$ cat src/rtl/axi_lite_mst_seq.sv
// Purpose : single-outstanding AXI4-Lite master that converts one-cycle wr_cmd/rd_cmd pulses into AW/W/B or AR/R transactions.
// Latency : command at cycle 0, valids at cycle 1; with a zero-wait slave done_out rises at cycle 3 and the next command is accepted in that cycle.
// Backpr. : each valid is held until its own handshake; the FSM waits indefinitely for B/R; commands arriving while busy are dropped (cmd_drop pulse).
//
// Optional macro AXI_LITE_MST_CMD_BUF_EN: adds a one-entry command buffer (type, addr, data).
// A command arriving while busy is then held instead of dropped and is launched from IDLE on the
// cycle after the current completion. A command that finds the buffer full is dropped.
//
// Ports: clk/rstn (async active-low reset); addr_in/data_in/wr_cmd/rd_cmd from the command block;
// done_out/status_out/rdata_out/busy/cmd_drop back to it; m_aw*/m_w*/m_b*/m_ar*/m_r* AXI4-Lite master.
module axi_lite_mst_seq #(
    parameter int         ADDR_W = 32,
    parameter int         DATA_W = 32,
    parameter logic [2:0] PROT   = 3'b000
) (
    input  logic                clk,
    input  logic                rstn,
    input  logic [ADDR_W-1:0]   addr_in,
    input  logic [DATA_W-1:0]   data_in,
    input  logic                wr_cmd,
    input  logic                rd_cmd,
    output logic                done_out,
    output logic [1:0]          status_out,
    output logic [DATA_W-1:0]   rdata_out,
    output logic                busy,
    output logic                cmd_drop,
    output logic [ADDR_W-1:0]   m_awaddr,
    output logic [2:0]          m_awprot,
    output logic                m_awvalid,
    input  logic                m_awready,
    output logic [DATA_W-1:0]   m_wdata,
    output logic [DATA_W/8-1:0] m_wstrb,
    output logic                m_wvalid,
    input  logic                m_wready,
    input  logic [1:0]          m_bresp,
    input  logic                m_bvalid,
    output logic                m_bready,
    output logic [ADDR_W-1:0]   m_araddr,
    output logic [2:0]          m_arprot,
    output logic                m_arvalid,
    input  logic                m_arready,
    input  logic [DATA_W-1:0]   m_rdata,
    input  logic [1:0]          m_rresp,
    input  logic                m_rvalid,
    output logic                m_rready
);

    typedef enum logic [2:0] {IDLE, WR_REQ, WR_RESP, RD_REQ, RD_RESP} state_t;

    state_t              state_q, state_d;
    logic                launch_wr, launch_rd, store, drop;
    logic [ADDR_W-1:0]   launch_addr;
    logic [DATA_W-1:0]   launch_data;
    logic                aw_ok, w_ok;

`ifdef AXI_LITE_MST_CMD_BUF_EN
    logic                buf_vld;
    logic                buf_wr;
    logic [ADDR_W-1:0]   buf_addr;
    logic [DATA_W-1:0]   buf_data;
`endif

    assign m_awprot = PROT;
    assign m_arprot = PROT;
    assign busy     = (state_q != IDLE);

    // A channel counts as done once its valid has dropped or is handshaking this cycle.
    assign aw_ok = ~m_awvalid | m_awready;
    assign w_ok  = ~m_wvalid  | m_wready;

    always_ff @(posedge clk or negedge rstn) begin
        if (!rstn) state_q <= IDLE;
        else       state_q <= state_d;
    end

    always_comb begin
        state_d     = state_q;
        launch_wr   = 1'b0;
        launch_rd   = 1'b0;
        launch_addr = addr_in;
        launch_data = data_in;
        store       = 1'b0;
        drop        = 1'b0;
        case (state_q)
            IDLE: begin
`ifdef AXI_LITE_MST_CMD_BUF_EN
                // A buffered command goes first; a fresh command in the same cycle takes its slot.
                if (buf_vld) begin
                    launch_wr   = buf_wr;
                    launch_rd   = ~buf_wr;
                    launch_addr = buf_addr;
                    launch_data = buf_data;
                    store       = wr_cmd | rd_cmd;
                    drop        = wr_cmd & rd_cmd;
                end else
`endif
                begin
                    // Simultaneous pulses: the write wins, the read is discarded.
                    launch_wr = wr_cmd;
                    launch_rd = rd_cmd & ~wr_cmd;
                    drop      = wr_cmd & rd_cmd;
                end
                if (launch_wr)      state_d = WR_REQ;
                else if (launch_rd) state_d = RD_REQ;
            end
            WR_REQ:  if (aw_ok && w_ok) state_d = WR_RESP;
            WR_RESP: if (m_bvalid)      state_d = IDLE;
            RD_REQ:  if (m_arready)     state_d = RD_RESP;
            RD_RESP: if (m_rvalid)      state_d = IDLE;
            default: state_d = IDLE;
        endcase
        if (state_q != IDLE && (wr_cmd || rd_cmd)) begin
`ifdef AXI_LITE_MST_CMD_BUF_EN
            if (!buf_vld) begin
                store = 1'b1;
                drop  = wr_cmd & rd_cmd;
            end else begin
                drop  = 1'b1;
            end
`else
            drop = 1'b1;
`endif
        end
    end

    always_ff @(posedge clk or negedge rstn) begin
        if (!rstn) begin
            done_out   <= 1'b0;
            status_out <= 2'b00;
            rdata_out  <= '0;
            cmd_drop   <= 1'b0;
            m_awaddr   <= '0;
            m_awvalid  <= 1'b0;
            m_wdata    <= '0;
            m_wstrb    <= '0;
            m_wvalid   <= 1'b0;
            m_bready   <= 1'b0;
            m_araddr   <= '0;
            m_arvalid  <= 1'b0;
            m_rready   <= 1'b0;
`ifdef AXI_LITE_MST_CMD_BUF_EN
            buf_vld    <= 1'b0;
            buf_wr     <= 1'b0;
            buf_addr   <= '0;
            buf_data   <= '0;
`endif
        end else begin
            cmd_drop <= drop;
            if (launch_wr) begin
                m_awaddr  <= launch_addr;
                m_wdata   <= launch_data;
                m_wstrb   <= '1;
                m_awvalid <= 1'b1;
                m_wvalid  <= 1'b1;
                done_out  <= 1'b0;
            end
            if (launch_rd) begin
                m_araddr  <= launch_addr;
                m_arvalid <= 1'b1;
                done_out  <= 1'b0;
            end
            case (state_q)
                WR_REQ: begin
                    if (m_awready)     m_awvalid <= 1'b0;
                    if (m_wready)      m_wvalid  <= 1'b0;
                    if (aw_ok && w_ok) m_bready  <= 1'b1;
                end
                WR_RESP: if (m_bvalid) begin
                    m_bready   <= 1'b0;
                    status_out <= m_bresp;
                    done_out   <= 1'b1;
                end
                RD_REQ: if (m_arready) begin
                    m_arvalid <= 1'b0;
                    m_rready  <= 1'b1;
                end
                RD_RESP: if (m_rvalid) begin
                    m_rready   <= 1'b0;
                    rdata_out  <= m_rdata;
                    status_out <= m_rresp;
                    done_out   <= 1'b1;
                end
                default: ;
            endcase
`ifdef AXI_LITE_MST_CMD_BUF_EN
            if (store) begin
                buf_vld  <= 1'b1;
                buf_wr   <= wr_cmd;
                buf_addr <= addr_in;
                buf_data <= data_in;
            end else if (state_q == IDLE && buf_vld) begin
                buf_vld  <= 1'b0;
            end
`endif
        end
    end

endmodule

$ cat config.mk
export PLATFORM = asap7
export DESIGN_NAME = axi_lite_mst_seq
export DESIGN_NICKNAME = d
export VERILOG_FILES = /design/src/rtl/axi_lite_mst_seq.sv
export SDC_FILE = /design/constraint.sdc
export NUM_CORES = 1
export LEC_CHECK = 0
export BUFFER_PORTS_ARGS = -buffer_cell BUFx2_ASAP7_75t_R
export CORE_UTILIZATION = 45
export CORNER = TC
export DETAILED_ROUTE_END_ITERATION = 12
export PLACE_DENSITY = 0.85
export SETUP_SLACK_MARGIN = 2.0
export SYNTH_ARGS = -nofsm -noshare
export SYNTH_HDL_FRONTEND = slang
export SYNTH_SLANG_ARGS = --single-unit
$ cat constraint.sdc
# times in ps, capacitances in fF
create_clock -name clk -period 310 [get_ports clk]
set_input_delay 0 -clock clk [delete_from_list [all_inputs] [get_ports clk]]
set_output_delay 0 -clock clk [all_outputs]
set_load 5 [all_outputs]
$ cat asap7_excerpts/config.mk
# Excerpt of asap7/config.mk
# A value set with ?= is a default, which the design's own settings replace.
export DONT_USE_CELLS          = *x1p*_ASAP7* *xp*_ASAP7*
export DONT_USE_CELLS          += SDF* ICG*
export IO_PLACER_H             ?= M4
export IO_PLACER_V             ?= M5
export PLACE_DENSITY ?= 0.60
export MIN_ROUTING_LAYER       ?= M2
export MIN_CLK_ROUTING_LAYER   ?= M4
export MAX_ROUTING_LAYER       ?= M7
$ cat asap7_excerpts/tech.lef
# Excerpt of asap7/lef/asap7_tech_1x_201209.lef
LAYER M2
  TYPE ROUTING ;
  DIRECTION HORIZONTAL ;
  WIDTH 0.018 ;
  PITCH 0.045 0.036 ;
END M2
LAYER M3
  TYPE ROUTING ;
  DIRECTION VERTICAL ;
  PITCH 0.036 ;
  WIDTH 0.018 ;
END M3
LAYER M4
  TYPE ROUTING ;
  DIRECTION HORIZONTAL ;
  PITCH 0.048 ;
  WIDTH 0.024 ;
END M4
LAYER M5
  TYPE ROUTING ;
  DIRECTION VERTICAL ;
  PITCH 0.048 ;
  WIDTH 0.024 ;
END M5
LAYER M6
  TYPE ROUTING ;
  DIRECTION HORIZONTAL ;
  PITCH 0.064 ;
  WIDTH 0.032 ;
END M6
LAYER M7
  TYPE ROUTING ;
  DIRECTION VERTICAL ;
  PITCH 0.064 ;
  WIDTH 0.032 ;
  TYPE ROUTING ;
  DIRECTION VERTICAL ;
END M7
# Excerpt of asap7/lef/asap7sc7p5t_28_R_1x_220121a.lef
SITE asap7sc7p5t
  CLASS CORE ;
  SIZE 0.054 BY 0.270 ;
END asap7sc7p5t
$ cat asap7_excerpts/setRC.tcl
# Excerpt of asap7/setRC.tcl
# kohm/um and fF/um, for estimates until the routed wires are extracted.
set_layer_rc -layer M2 -resistance 4.62311E-02 -capacitance 1.84542E-01
set_layer_rc -layer M3 -resistance 3.63251E-02 -capacitance 1.53955E-01
set_layer_rc -layer M4 -resistance 2.03083E-02 -capacitance 1.89434E-01
set_layer_rc -layer M5 -resistance 1.93005E-02 -capacitance 1.71593E-01
set_layer_rc -layer M6 -resistance 1.18619E-02 -capacitance 1.76146E-01
set_layer_rc -layer M7 -resistance 1.25311E-02 -capacitance 1.47030E-01
set_wire_rc -signal -resistance 3.23151E-02 -capacitance 1.73323E-01
set_wire_rc -clock -resistance 5.13971E-02 -capacitance 1.44549E-01
$ cat asap7_excerpts/cells.lib
/* Excerpt of the cell library that the flow read, with its values unchanged. It holds, for a
   selection of cell families, the type with the most instances after synthesis of the first run. It
   also covers part of the worst setup path after synthesis of the first run. Delay tables are given
   for some arcs of that path. Where several tables fit an arc's edges, the slowest sets its delay;
   tables that set no delay on this path are left out. The other tables are samples, cut to their
   first index points. All files have the units and conditions of the first. Other cells, attributes
   and tables are omitted. */
/* asap7/lib/NLDM/asap7sc7p5t_AO_RVT_TT_nldm_211120.lib.gz */
library (asap7sc7p5t_AO_RVT_TT_nldm_211120) {
  delay_model : table_lookup;
  capacitive_load_unit (1,ff);
  leakage_power_unit : "1pW";
  time_unit : "1ps";
  voltage_unit : "1V";
  input_threshold_pct_fall : 50;
  input_threshold_pct_rise : 50;
  nom_temperature : 25;
  nom_voltage : 0.7;
  output_threshold_pct_fall : 50;
  output_threshold_pct_rise : 50;
  slew_lower_threshold_pct_fall : 10;
  slew_lower_threshold_pct_rise : 10;
  slew_upper_threshold_pct_fall : 90;
  slew_upper_threshold_pct_rise : 90;
  operating_conditions (PVT_0P7V_25C) {
    process : 1;
    temperature : 25;
    voltage : 0.7;
  }
  lu_table_template (delay_template_7x7_x1) {
    variable_1 : input_net_transition;
    variable_2 : total_output_net_capacitance;
  }
  cell (AO21x1_ASAP7_75t_R) {
    area : 0.08748;
    leakage_power () {
      value : 121.333;
    }
    pin (Y) {
      direction : output;
      function : "(A1 * A2) + (B)";
    }
    pin (A1) {
      direction : input;
      capacitance : 0.556025;
    }
    pin (A2) {
      direction : input;
      capacitance : 0.57002;
    }
    pin (B) {
      direction : input;
      capacitance : 0.570737;
    }
  }
  cell (AO21x2_ASAP7_75t_R) {
    area : 0.10206;
    pin (Y) {
      direction : output;
      function : "(A1 * A2) + (B)";
      timing () {
        related_pin : "B";
        timing_sense : positive_unate;
        timing_type : combinational;
        when : "(!A1 * A2)";
        cell_rise (delay_template_7x7_x1) {
          index_1 ("5, 10, 20, 40, 80, 160, 320");
          index_2 ("1.44, 2.88, 5.76, 11.52, 23.04, 46.08, 92.16");
          values ( \
            "15.6328, 18.9114, 24.8906, 36.4369, 59.3044, 104.916, 196.065", \
            "17.4474, 20.7418, 26.7015, 38.2107, 61.1493, 106.752, 197.889", \
            "20.6927, 23.9607, 29.9539, 41.5236, 64.4069, 110.035, 201.192", \
            "25.7721, 29.0122, 35.1681, 46.7278, 69.6303, 115.288, 206.426", \
            "32.6044, 36.0854, 42.1554, 53.7693, 76.815, 122.396, 213.526", \
            "41.605, 45.3627, 51.5856, 63.1861, 86.0922, 131.777, 223.035", \
            "52.6921, 56.9721, 63.6187, 75.3216, 98.082, 143.785, 235.046" \
          );
        }
      }
    }
    pin (A1) {
      direction : input;
      capacitance : 0.556339;
    }
    pin (A2) {
      direction : input;
      capacitance : 0.5718;
    }
    pin (B) {
      direction : input;
      capacitance : 0.572446;
    }
  }
}
/* asap7/lib/NLDM/asap7sc7p5t_INVBUF_RVT_TT_nldm_220122.lib.gz */
library (asap7sc7p5t_INVBUF_RVT_TT_nldm_211120) {
  cell (INVx1_ASAP7_75t_R) {
    area : 0.04374;
    leakage_power () {
      value : 51.1588;
    }
    pin (Y) {
      direction : output;
      function : "!A";
    }
    pin (A) {
      direction : input;
      capacitance : 0.619928;
    }
  }
}
/* asap7/lib/NLDM/asap7sc7p5t_SEQ_RVT_TT_nldm_220123.lib */
library (asap7sc7p5t_SEQ_RVT_TT_nldm_220123) {
  lu_table_template (delay_template_7x7) {
    variable_1 : input_net_transition;
    variable_2 : total_output_net_capacitance;
  }
  power_lut_template (passive_power_template_7x1) {
    variable_1 : input_transition_time;
  }
  cell (DFFASRHQNx1_ASAP7_75t_R) {
    area : 0.37908;
    leakage_power () {
      value : 288.555;
    }
    pin (QN) {
      direction : output;
      function : "IQN";
      timing () {
        related_pin : "CLK";
        timing_sense : non_unate;
        timing_type : rising_edge;
        cell_fall (delay_template_7x7) {
          index_1 ("5, 10, 20, 40, 80, 160, 320");
          index_2 ("0.72, 1.44, 2.88, 5.76, 11.52, 23.04, 46.08");
          values ( \
            "52.3163, 58.133, 67.2161, 80.6453, 102.26, 141.037, 216.121", \
            "54.0278, 59.8579, 68.9454, 82.3745, 103.994, 142.767, 217.848", \
            "57.3852, 63.2169, 72.3062, 85.7377, 107.359, 146.133, 221.215", \
            "63.0432, 68.8819, 77.9739, 91.4094, 113.046, 151.79, 226.828", \
            "71.2421, 77.1001, 86.1947, 99.6339, 121.274, 160.028, 235.072", \
            "82.509, 88.3227, 97.4044, 110.844, 132.466, 171.227, 246.26", \
            "97.6352, 103.419, 112.47, 125.896, 147.549, 186.348, 261.403" \
          );
        }
      }
    }
    pin (CLK) {
      direction : input;
      capacitance : 0.462899;
      internal_power () {
        when : "(!D * !RESETN * !SETN * !QN)";
        rise_power (passive_power_template_7x1) {
          index_1 ("5, 10");
          values ( \
            "0.267014, 0.264108" \
          );
        }
      }
    }
    pin (D) {
      direction : input;
      capacitance : 0.561679;
    }
    pin (RESETN) {
      direction : input;
      capacitance : 0.73979;
    }
    pin (SETN) {
      direction : input;
      capacitance : 1.07945;
    }
    ff (IQN,IQNN) {
      clear : "!SETN";
      clocked_on : "CLK";
      next_state : "!D";
      preset : "!RESETN";
    }
  }
}
/* asap7/lib/NLDM/asap7sc7p5t_SIMPLE_RVT_TT_nldm_211120.lib.gz */
library (asap7sc7p5t_SIMPLE_RVT_TT_nldm_211120) {
  lu_table_template (delay_template_7x7_x1) {
    variable_1 : input_net_transition;
    variable_2 : total_output_net_capacitance;
  }
  cell (AND3x1_ASAP7_75t_R) {
    area : 0.08748;
    leakage_power () {
      value : 100.76;
    }
    pin (Y) {
      direction : output;
      function : "(A * B * C)";
    }
    pin (A) {
      direction : input;
      capacitance : 0.589755;
    }
    pin (B) {
      direction : input;
      capacitance : 0.553015;
    }
    pin (C) {
      direction : input;
      capacitance : 0.55229;
    }
  }
  cell (AND3x4_ASAP7_75t_R) {
    area : 0.20412;
    pin (Y) {
      direction : output;
      function : "(A * B * C)";
      timing () {
        related_pin : "C";
        timing_sense : positive_unate;
        timing_type : combinational;
        cell_fall (delay_template_7x7_x1) {
          index_1 ("5, 10, 20, 40, 80, 160, 320");
          index_2 ("2.88, 5.76, 11.52, 23.04, 46.08, 92.16, 184.32");
          values ( \
            "27.4909, 31.0046, 36.7502, 46.8825, 66.051, 103.862, 179.192", \
            "29.1623, 32.6769, 38.4509, 48.5682, 67.7439, 105.558, 180.887", \
            "32.6941, 36.2217, 41.9898, 52.1291, 71.3135, 109.141, 184.468", \
            "40.268, 43.7682, 49.546, 59.6622, 78.8475, 116.656, 191.98", \
            "52.85, 56.5918, 62.5002, 72.6005, 91.7788, 129.599, 205.006", \
            "70.6134, 74.7353, 81.067, 91.5532, 110.905, 148.705, 224.03", \
            "95.9555, 100.698, 107.679, 118.817, 138.36, 176.095, 251.622" \
          );
        }
      }
    }
    pin (A) {
      direction : input;
      capacitance : 0.994911;
    }
    pin (B) {
      direction : input;
      capacitance : 0.952843;
    }
    pin (C) {
      direction : input;
      capacitance : 0.984791;
    }
  }
}
# Word-level counts from Yosys, hierarchy flattened
# Cells that the tools add are included.
dict set report word_totals {
  regBits 141
  in_bits 109
  elab_cells 77
}
dict set report op_classes {
  reduce_logical 13
  n_bitwise 7
  eq_ne 9
  n_mux 34
}
# cell n
set op_table {}
lappend op_table {{$mux W1} 21}
lappend op_table {{$mux W3} 6}
lappend op_table {{$pmux W3 S5} 1}
lappend op_table {{$reduce_and A3 Y1} 3}
lappend op_table {{$ne A2 B2 Y1 const B} 4}
lappend op_table {{$eq A3 B2 Y1 const B} 2}
lappend op_table {{$pmux W1 S2} 3}
lappend op_table {{$reduce_bool A2 Y1} 3}
lappend op_table {{$reduce_and A5 Y1} 1}
lappend op_table {{$mux W2} 2}
lappend op_table {{$pmux W2 S2} 1}
lappend op_table {{$eq A3 B1 Y1 const B} 1}
lappend op_table {{$eq A3 B3 Y1 const B} 1}
lappend op_table {{$logic_not A3 Y1} 1}
lappend op_table {{$ne A3 B3 Y1 const B} 1}
lappend op_table {{$not A1 Y1} 3}
lappend op_table {{$reduce_bool A3 Y1} 1}
lappend op_table {{$and A1 B1 Y1} 2}
lappend op_table {{$logic_and A1 B1 Y1} 2}
lappend op_table {{$or A1 B1 Y1} 2}
lappend op_table {{$reduce_and A2 Y1} 1}
lappend op_table {{$logic_or A1 B1 Y1} 1}

# Longest topological paths before layout
# Gate-level depths: netlist of the first run.
dict set report depth {
  depth_word 6
  mapped_depth 7
  ltp_nobuf 4
}

# Least setup slack after synthesis of the first run
# No wires, ideal clock.
dict set report synth_timing {
  path_kind {reg-to-reg}
  startpoint {register state_q[0]}
  endpoint {register m_araddr[10]}
  slack_ps 75.9
  path_stages_with_launch 7
  period_less_slack_ps 234.1
  arrival_ps 215.3
  n_path_buf 2
  path_cell_list {DFFASRHQNx1 -> AND3x4 -> AND3x4 -> BUFx12f -> BUFx12f -> NOR2x1 -> AO21x2}
}
dict set report synth_between {
  elab_chain_len 2
}
# element line_no
set synth_rtl {}
lappend synth_rtl {{from (decl)} 50} ;# state_t state_q, state_d;
lappend synth_rtl {{from (signal assigned)} 73} ;# else state_q <= state_d;
lappend synth_rtl {{$logic_not A3 Y1} 84} ;# case (state_q)
lappend synth_rtl {{$mux W1} 84}
lappend synth_rtl {{to (signal assigned)} 158} ;# m_araddr <= launch_addr;
lappend synth_rtl {{to (decl)} 38} ;# output logic [ADDR_W-1:0] m_araddr,
# Every way passes these cells.
# A chain may end at the register's enable or synchronous reset.

# Worst setup path after layout of the first run
dict set report layout_timing {
  startpoint {register state_q[2]}
  endpoint {register rdata_out[12]}
}
dict set report layout_between {
  elab_chain_len 2
}
# element line_no
set layout_rtl {}
lappend layout_rtl {{$eq A3 B3 Y1} 162} ;# case (state_q)
lappend layout_rtl {{$reduce_and A2 Y1 (no source line)} -}
lappend layout_rtl {{to (signal assigned)} 179} ;# rdata_out <= m_rdata;
lappend layout_rtl {{to (decl)} 24} ;# output logic [DATA_W-1:0] rdata_out,
# Every way passes these cells.

# Cells and area after synthesis of the first run, for the excerpt's cell types
# lib_cell n total_area_um2
set synth_cells_by_type {}
lappend synth_cells_by_type {INVx1 145 6.342}
lappend synth_cells_by_type {DFFASRHQNx1 141 53.450}
lappend synth_cells_by_type {AO21x1 114 9.973}
lappend synth_cells_by_type {AND3x1 67 5.861}
lappend synth_cells_by_type {AO21x2 20 2.041}
lappend synth_cells_by_type {AND3x4 2 0.408}
lappend synth_cells_by_type {{other types (23)} 144 13.895}
lappend synth_cells_by_type {total 633 91.971}

# Cell delays on the worst setup path before layout of the first run
# No wires, ideal clock.
dict set report synth_launch {
  path_kind {reg-to-reg}
  launch_clk_at_ps 0.0
}
# lib_cell arc edge_in_out input_slew_ps output_load_fF cell_delay_ps
set synth_path_arcs {}
lappend synth_path_arcs {DFFASRHQNx1 {CLK -> QN} {rise -> fall} 0.0 4.22 71.8}
lappend synth_path_arcs {AND3x4 {C -> Y} {fall -> fall} 46.7 4.68 44.6}
lappend synth_path_arcs {AND3x4 {C -> Y} {fall -> fall} 15.5 2.97 31.2}
lappend synth_path_arcs {BUFx12f {A -> Y} {fall -> fall} 12.2 11.65 21.3}
lappend synth_path_arcs {BUFx12f {A -> Y} {fall -> fall} 12.3 10.15 20.7}
lappend synth_path_arcs {NOR2x1 {B -> Y} {fall -> rise} 11.4 0.57 9.4}
lappend synth_path_arcs {AO21x2 {B -> Y} {rise -> rise} 12.7 0.56 16.3}
dict set report synth_capture {
  arrival_ps 215.3
  required_ps 291.2
  slack_ps 75.9
}

==> run_results.csv, run 1 <==
group,metric,value,unit
run,max_cap_viol_count,0,
place,dp_hpwl,1630,microns
clock_network,clk_path_buf_depth,2,
logic_synthesis,postSynthCellCount,633,
worst_setup_path,crit_arrival,390,ps
floorplan,rows,52,
logic_synthesis,synth_area_leaders,"DFFASRHQNx1 (58%), AO21x1 (11%), INVx1 (6.9%)",
worst_setup_path,path_class,"flip-flop to flip-flop",
drt,dr.first_iter.drc_count,236,
finish,nFillCells,762,
finish,drive_gt1_frac,0.520,
clock_network,clkSinkCount,141,
place,io_buffers,250,
drt,drtPass1Iterations,4,
finish,mostFrequentLayoutCells,"BUFx2 (673), INVx1 (144), DFFASRHQNx1 (141), TIEHIx1 (141), AO21x1 (114)",
logic_synthesis,syn_avg_cell_area,0.145,sq um
global_route,grt_pass1_vias,7869,
drt,wl_per_cell,1.99,microns
drt,via_count,9503,
power_and_ir_drop,pwr-share-comb,0.544,
floorplan,dieArea,266,sq um
logic_synthesis,synth.cell_area,92.0,sq um
worst_setup_path,cp-end-kind,"flip-flop",
global_route,grt_usage,0.115,
drt,drc_errors,0,
drt,m3_length,1610,microns
timing,maxSlewViolCount,0,
floorplan,die_y,16.3,microns
clock_network,htreeDepth,4,
timing,fmax,3.18,GHz
timing,finClkSkew,4.30,ps
clock_network,cts_tree,"built",
worst_setup_path,cp.required,385,ps
clock_network,cts_buffers,17,
logic_synthesis,ys_async_sr_fraction,1.00,
floorplan,start_util,0.460,
finish,syn_to_final_growth,66.4,%
floorplan,die_w,16.3,microns
status,run_status,"finished, violations left",
drt,wirelength,3110,microns
place,gp_congestion,0.556,
worst_setup_path,slowest_delay,72,ps
drt,wl_m4,462,microns
drt,avgViaCountPerCell,6.10,
worst_setup_path,critical_path_buf_inv_count,4,
logic_synthesis,yosys.area.top_type,"DFFASRHQNx1",
finish,post-route-util,0.765,
logic_synthesis,ys_types,29,
worst_setup_path,path_cells,"BUFx3, INVx3, AND3x1, BUFx6f, NOR2x1, AO21x1, BUFx2",
logic_synthesis,ys.flop_type,"DFFASRHQNx1",
worst_setup_path,cp_slowest_cell,"DFFASRHQNx1",
finish,layout_commonest_cell,"BUFx2",
finish,ff_latch_area,53.5,sq um
timing,relSlewSlack,0.364,
timing,setup_viol,3,
logic_synthesis,yosysSeqAreaShare,0.581,
timing,totalNegativeSetupSlack,-7.11,ps
drt,wl_m2,877,microns
clock_network,path_clk_slew,17,ps
timing,min_period,315,ps
min_path,hold_class,"input pin to flip-flop",
clock_network,cts_root_buf,"BUFx4",
logic_synthesis,yosysTopAreaCellShare,0.581,
power_and_ir_drop,swShare,0.412,
timing,tightest_slew,204,ps
worst_setup_path,start_kind,"flip-flop",
timing,hold_viol,0,
power_and_ir_drop,p_total,3.58,mW
status,violations,"setup timing",
power_and_ir_drop,p_int,2.11,mW
drt,antenna_left,0,
finish,num_antenna_cells,0,
timing,fin_ws,-4.59,ps
finish,nets,1549,
power_and_ir_drop,peakVddDrop,7.79,mV
worst_setup_path,cp_max_fo,64,
finish,multi_input_area,27.3,sq um
power_and_ir_drop,switching_power,1.48,mW
timing,fin_hold_ws,2.44,ps
timing,fin_crit_sh,1.01,
worst_setup_path,path_delay_family,"buffers and inverters",
global_route,grt_remaining_overflow,0,
power_and_ir_drop,leakage,110,nW
power_and_ir_drop,p_seq_frac,0.300,
power_and_ir_drop,pwr_density_cell,23400,nW/um^2
logic_synthesis,ys_seq_elements,141,
place,detailedPlace.worstSlack,44.6,ps
global_route,grt_max_degree,67,
global_route,grt_pass1_wl,3910,microns
floorplan,io_pins,257,
floorplan,core-area,200,sq um
logic_synthesis,yosys_warnings,1,
clock_network,insertion_delay,82,ps
power_and_ir_drop,pwr-share-clk,0.156,
path summary, 6_finish.rpt:
check | startpoint | endpoint | slack, ps | cells after the start
hold / removal | addr_in[27] | m_awaddr[27]$_DFFE_PN0P_ | 2 | 6
max in group asynchronous | rstn | rdata_out[14]$_DFFE_PN0P_ | 237 | 5
setup reg to reg | state_q[2]$_DFFE_PN0P_ | rdata_out[12]$_DFFE_PN0P_ | -5 | 7
setup / recovery | state_q[2]$_DFFE_PN0P_ | rdata_out[12]$_DFFE_PN0P_ | -5 | 7
hold reg to reg | m_rready$_DFFE_PN0P_ | m_rready$_DFFE_PN0P_ | 59 | 1
min in group asynchronous | rstn | m_araddr[14]$_DFFE_PN0P_ | 18 | 5
through the flow:
step,area [sq um],std cells
2_1_floorplan,98.3,778
3_3_place_gp,116,1099
3_5_place_dp,116,1099
4_1_cts,139,1360
5_1_grt,153,1557
6_report,153,1557
timing repair:
item | in CTS | in global routing
resized for setup | 3 | 1
pin swaps | 0 | 0
setup endpoints to repair | 1 | 1
setup buffers | 2 | 0
hold endpoints to repair | 184 | 134
hold buffers | 227 | 197
state kept, by name, summed over array words and instances (netlist names):
| name | flops |
|---|---|
| m_araddr | 32 |
| m_awaddr | 32 |
| m_wdata | 32 |
| rdata_out | 32 |
| state_q | 3 |
| status_out | 2 |
| cmd_drop | 1 |
| done_out | 1 |
| m_arvalid | 1 |
| m_awvalid | 1 |
| m_bready | 1 |
| m_rready | 1 |
| m_wstrb | 1 |
| m_wvalid | 1 |
power by group through the flow:
stage / clock [mW] / combinational, mW / sequential, mW
3_5_place_dp: 0 / 1.57 / 1.08
4_1_cts: 0.558 / 1.78 / 1.06
6_report: 0.557 / 1.95 / 1.08
5_1_grt: 0.575 / 2.01 / 1.08
2_1_floorplan: 0 / 1.19 / 1.05
3_3_place_gp: 0 / 1.55 / 1.07
cells by family (layout without fill, tap and decap cells):
logic type,count (synthesis),in the layout,synth area share
buf+inv,192,867,0.121
compound gates,150,150,0.152
simple gates,147,147,0.144
flops,141,141,0.581
other cells,2,147,0.000951
fa+ha+maj,1,1,0.00143
synth_stat cells, drive strengths merged (2+ instances only):
library cell / instances
AND3: 69
AO21: 134
AO221: 2
AOI21: 3
AOI22: 2
BUF: 46
DFFASRHQN: 141
INV: 146
NAND2: 3
NOR2: 65
OA21: 6
OR3: 3
OR4: 4
routing by layer:
metal / global-route usage / part of all wire / vias up
M1: - / - / 3425
M2: 0.244 / 0.28 / 4972
M3: 0.232 / 0.52 / 935
M4: 0.0571 / 0.15 / 171
M5: 0.0349 / 0.050 / 0
M6: 0 / 0 / 0
M7: 0 / 0 / -
worst reg2reg max path: cells and delay by family, from the launching register on:
| kind | cells | stage delay, ps |
|---|---|---|
| AOI/OAI and AO/OA | 1 | 28 |
| buffers and inverters | 4 | 115 |
| and+or+nand+nor | 2 | 93 |
| DFF | 1 | 72 |
layout make-up:
| cell class | count | area share |
|---|---|---|
| Sequential cell | 141 | 0.349 |
| Tap cell | 104 | 0.0198 |
| Inverter | 146 | 0.0420 |
| Multi-Input combinational cell | 298 | 0.178 |
| Tie cell | 147 | 0.0420 |
| Clock inverter | 6 | 0.00333 |
| Clock buffer | 26 | 0.0331 |
| Timing Repair Buffer | 689 | 0.332 |
Power figures use the tool's default switching activity.
==> inputs of run 2 (changes only) <==
CORE_MARGIN = 3   (was not set)
==> run_results.csv, run 2 (synthesized netlist as in run 1, its figures left out) <==
group,metric,value,unit
power_and_ir_drop,leakage,111,nW
timing,maxSlewViolCount,0,
finish,layout_commonest_cell,"BUFx2",
place,detailedPlace.worstSlack,25.0,ps
finish,drive_gt1_frac,0.523,
drt,via_count,9498,
finish,final_cell_area,153,sq um
finish,nets,1559,
place,io_buffers,250,
clock_network,clkSinkCount,141,
min_path,hold_path_startpoint,"addr_in[22]",
worst_setup_path,path_class,"flip-flop to flip-flop",
finish,num_antenna_cells,0,
place,gp_congestion,0.565,
drt,top_layer,"M5",
power_and_ir_drop,switching_power,1.51,mW
drt,wirelength,3550,microns
drt,wl_m4,631,microns
global_route,grt_pass1_vias,7801,
global_route,grt_pass1_wl,4460,microns
min_path,hold_class,"input pin to flip-flop",
floorplan,start_util,0.460,
drt,wl_per_cell,2.26,microns
finish,mostFrequentLayoutCells,"BUFx2 (682), INVx1 (145), DFFASRHQNx1 (141), TIEHIx1 (141), AO21x1 (114)",
clock_network,clk_path_buf_depth,2,
drt,m3_length,1710,microns
drt,avgViaCountPerCell,6.07,
finish,syn_to_final_growth,66.8,%
timing,fmax,3.22,GHz
power_and_ir_drop,p_int,2.06,mW
power_and_ir_drop,swShare,0.423,
floorplan,die_w,20.3,microns
run,max_cap_viol_count,0,
clock_network,cts_tree,"built",
worst_setup_path,cp_max_fo,64,
global_route,grt_usage,0.0865,
timing,totalNegativeSetupSlack,-1.65,ps
clock_network,insertion_delay,82,ps
place,dp_hpwl,2070,microns
worst_setup_path,crit_arrival,384,ps
drt,drtPass1Iterations,4,
timing,grt_setup_unrepaired,"false",
worst_setup_path,cp.required,384,ps
clock_network,cts_root_buf,"BUFx4",
timing,min_period,311,ps
timing,setup_viol,3,
floorplan,die_y,20.3,microns
timing,hold_viol,0,
power_and_ir_drop,pwr-share-comb,0.557,
power_and_ir_drop,p_seq_frac,0.301,
power_and_ir_drop,pwr-share-clk,0.142,
floorplan,dieArea,412,sq um
clock_network,cts_buffers,17,
drt,antenna_left,0,
clock_network,path_clk_slew,15,ps
timing,fin_crit_sh,1.00,
status,run_status,"finished, violations left",
drt,dr.first_iter.drc_count,257,
timing,finClkSkew,4.34,ps
floorplan,rows,52,
worst_setup_path,cp-end-kind,"flip-flop",
timing,fin_ws,-0.755,ps
worst_setup_path,reg2reg_from,"state_q[2]$_DFFE_PN0P_",
place,dpl_cell_area,116,sq um
floorplan,io_pins,257,
timing,tightest_slew,238,ps
power_and_ir_drop,pwr_density_cell,23300,nW/um^2
global_route,grt_max_degree,65,
worst_setup_path,start_kind,"flip-flop",
status,violations,"setup timing",
drt,drc_errors,0,
global_route,grt_remaining_overflow,0,
drt,wl_m2,968,microns
worst_setup_path,startpoint,"state_q[2]$_DFFE_PN0P_",
finish,nFillCells,759,
timing,relSlewSlack,0.256,
finish,post-route-util,0.766,
clock_network,htreeDepth,4,
floorplan,core-area,200,sq um
power_and_ir_drop,peakVddDrop,8.91,mV
power_and_ir_drop,p_total,3.57,mW
## run 2: cell type report
cell class | count | area (sq um) | area share
tie | 147 | 6.43 | 0.0419
clock inverter | 11 | 1.04 | 0.00675
tap | 104 | 3.03 | 0.0198
clock buffer | 20 | 3.92 | 0.0256
inverter | 146 | 6.42 | 0.0418
timing repair buffer | 698 | 51.7 | 0.337
sequential | 141 | 53.5 | 0.348
multi-input combinational | 299 | 27.4 | 0.179
## run 2: through the flow
step,instances,hold WS (ps)
after global placement,1097,17.6
after CTS,1359,-52.9
after detailed placement,1097,17.6
after global routing,1566,-1.43
final,1566,3.39
after floorplan,778,-21.2
## run 2: final timing paths
path	slack [ps]	depth (start not counted)	endpoint
min	3	6	m_awaddr[22]$_DFFE_PN0P_
min reg2reg	58	1	m_rready$_DFFE_PN0P_
max in group asynchronous	248	6	m_awaddr[6]$_DFFE_PN0P_
max reg2reg	-0.8	7	rdata_out[7]$_DFFE_PN0P_
min in group asynchronous	6	5	m_awaddr[18]$_DFFE_PN0P_
max	-0.8	7	rdata_out[7]$_DFFE_PN0P_
## run 2: what timing repair did
item	CTS	global route
setup buffers	2	2
hold endpoints to repair	281	134
endpoints found under the setup margin	1	9
hold buffers	228	205
cloned	1	0
resized for setup	1	1
pin swaps	1	0
## run 2: power groups by stage
stage | sequential (mW) | combinational (mW) | clock (mW)
after floorplan | 1.05 | 1.19 | 0
after global placement | 1.07 | 1.59 | 0
after detailed placement | 1.07 | 1.60 | 0
after CTS | 1.06 | 1.82 | 0.508
after global routing | 1.08 | 2.06 | 0.526
final | 1.07 | 1.99 | 0.508
## run 2: critical path: stages (launching register included)
cell and delay (ps):
DFFASRHQNx1 69, BUFx3 36, INVx3 17, AND3x1 29
BUFx8 38, NOR2x1 27, AO21x1 27, BUFx2 20
## run 2: metal layers
layer / track usage / vias up
M1: - / 3446
M2: 0.162 / 4875
M5: 0.0388 / 0
M4: 0.0627 / 172
M6: 0 / 0
M7: 0 / -
M3: 0.164 / 1005
==> inputs of run 3 (changes only) <==
CORE_UTILIZATION = 35   (was 45)
PLACE_DENSITY = 0.71   (was 0.85)
clock period = 390 ps   (was 310 ps; I/O delays follow)
==> run_results.csv, run 3 (synthesized netlist as in run 1, its figures left out) <==
group,metric,value,unit
global_route,grt_pass1_wl,4390,microns
place,dp_hpwl,2160,microns
clock_network,cts_buffers,17,
global_route,grt-busiest-layer,"M2",
worst_setup_path,r2r-end,"m_wdata[13]$_DFFE_PN0P_",
clock_network,insertion_delay,83,ps
finish,nets,1563,
min_path,min_to,"m_awaddr[11]$_DFFE_PN0P_",
drt,drc_errors,0,
finish,num_antenna_cells,0,
clock_network,clkSinkCount,141,
timing,fmax,2.76,GHz
global_route,grt_max_degree,74,
global_route,grt_remaining_overflow,0,
global_route,m3_usage,0.134,
timing,tightest_slew,186,ps
global_route,globalRoutem4Util,0.0528,
floorplan,io_pins,257,
clock_network,clk_path_buf_depth,2,
drt,drtPass1Iterations,4,
worst_setup_path,path_class,"flip-flop to output pin",
worst_setup_path,reg2reg_from,"state_q[0]$_DFFE_PN0P_",
min_path,min_path_cells,6,
floorplan,die_w,22.2,microns
power_and_ir_drop,peakVddDrop,8.32,mV
clock_network,cts_tree,"built",
run,max_cap_viol_count,0,
min_path,hold_path_startpoint,"addr_in[11]",
finish,post-route-util,0.598,
drt,antenna_left,0,
timing,min_period,363,ps
finish,drive_gt1_frac,0.524,
timing,totalNegativeSetupSlack,0,ps
timing,relSlewSlack,0.419,
floorplan,core-area,257,sq um
drt,avgViaCountPerCell,5.78,
finish,syn_to_final_growth,67.3,%
place,gp_congestion,0.527,
clock_network,htreeDepth,4,
timing,grt_setup_unrepaired,"false",
drt,via_count,9156,
timing,fin_crit_sh,0.930,
finish,mostFrequentLayoutCells,"BUFx2 (695), INVx1 (145), DFFASRHQNx1 (141), TIEHIx1 (141), AO21x1 (114)",
global_route,m2_usage,0.136,
worst_setup_path,rr_worst_depth,6,
worst_setup_path,cp.required,390,ps
drt,dr.first_iter.drc_count,188,
timing,finClkSkew,4.98,ps
worst_setup_path,cp_max_fo,46,
worst_setup_path,start_kind,"flip-flop",
worst_setup_path,rrSetupSlack,51,ps
drt,wirelength,3320,microns
clock_network,cts_root_buf,"BUFx4",
global_route,grt_usage,0.0718,
place,io_buffers,250,
power_and_ir_drop,leakage,110,nW
worst_setup_path,crit_arrival,363,ps
floorplan,dieArea,493,sq um
clock_network,path_clk_slew,16,ps
clock_network,cts_repair_resize_count,0,
drt,wl_per_cell,2.10,microns
floorplan,start_util,0.358,
worst_setup_path,cp-end-kind,"output pin",
global_route,grt_pass1_vias,7712,
timing,hold_viol,0,
power_and_ir_drop,pwr_density_cell,18200,nW/um^2
finish,layout_commonest_cell,"BUFx2",
floorplan,die_y,22.2,microns
timing,maxSlewViolCount,0,
timing,setup_viol,0,
floorplan,rows,59,
status,run_status,"finished, final reports clean",
min_path,hold_class,"input pin to flip-flop",
run 3: cell count changes in the layout (fill, tap and decap cells not counted):
| cell | before | now |
|---|---|---|
| BUFx2 | 682 | 695 |
| BUFx3 | 8 | 4 |
| INVx3 | 4 | 2 |
| AND3x2 | 1 | 0 |
| BUFx10 | 19 | 18 |
| BUFx8 | 3 | 2 |
| INVx4 | 3 | 4 |
| INVx5 | 2 | 3 |
| INVx6 | 3 | 2 |
run 3: metrics by stage:
stage          instance area (sq um)  std cells  setup WS [ps]  power [mW]  hold slack, ps
2_1_floorplan                   98.3        778            156        1.78           -21.2
3_3_place_gp                     116       1108           93.3        2.11            8.49
3_5_place_dp                     116       1108           87.0        2.13            8.69
4_1_cts                          138       1371           31.2        2.70           -54.1
5_1_grt                          154       1585           8.96        2.90          -0.202
6_report                         154       1585           27.4        2.80            1.88
run 3: what timing repair did:
action,in CTS,in global routing
hold buffers,231,214
hold endpoints to repair,281,132
setup buffers,0,0
run 3: final cells by class:
type	count	area (sq um)
multi-input combinational	298	27.3
timing repair buffer	703	51.6
fill	1194	103
clock buffer	22	4.20
sequential	141	53.5
clock inverter	10	0.962
inverter	146	6.42
tap	118	3.44
tie	147	6.43
run 3: routing by layer:
layer  share of wire  routed length, microns  vias up
M1                 -                       -     3453
M2              0.30                    1010     4823
M3              0.46                    1520      717
M4              0.17                     551      161
M5             0.070                     234        2
M6                 0                       0        0
M7                 0                       0        -
run 3: worst max-delay path by stage:
stage,start,to,cells past startpoint
2_1_floorplan,state_q[0]$_DFFE_PN0P_,m_araddr[10]$_DFFE_PN0P_,6
4_1_cts,state_q[1]$_DFFE_PN0P_,busy,4
3_3_place_gp,state_q[0]$_DFFE_PN0P_,m_awaddr[14]$_DFFE_PN0P_,4
6_report,state_q[0]$_DFFE_PN0P_,busy,4
5_1_grt,state_q[0]$_DFFE_PN0P_,busy,4
3_5_place_dp,state_q[0]$_DFFE_PN0P_,m_awaddr[16]$_DFFE_PN0P_,4
run 3: where the power goes:
part | switching (mW) | internal [mW] | total, mW
Clock | 0.184 | 0.234 | 0.418
Sequential | 0.121 | 0.727 | 0.848
Combinational | 0.864 | 0.673 | 1.54
run 3: critical path, stage by stage (launching register included):
cell and delay (ps):
DFFASRHQNx1 79, AND3x4 55, BUFx3 66, INVx1 29, BUFx2 37
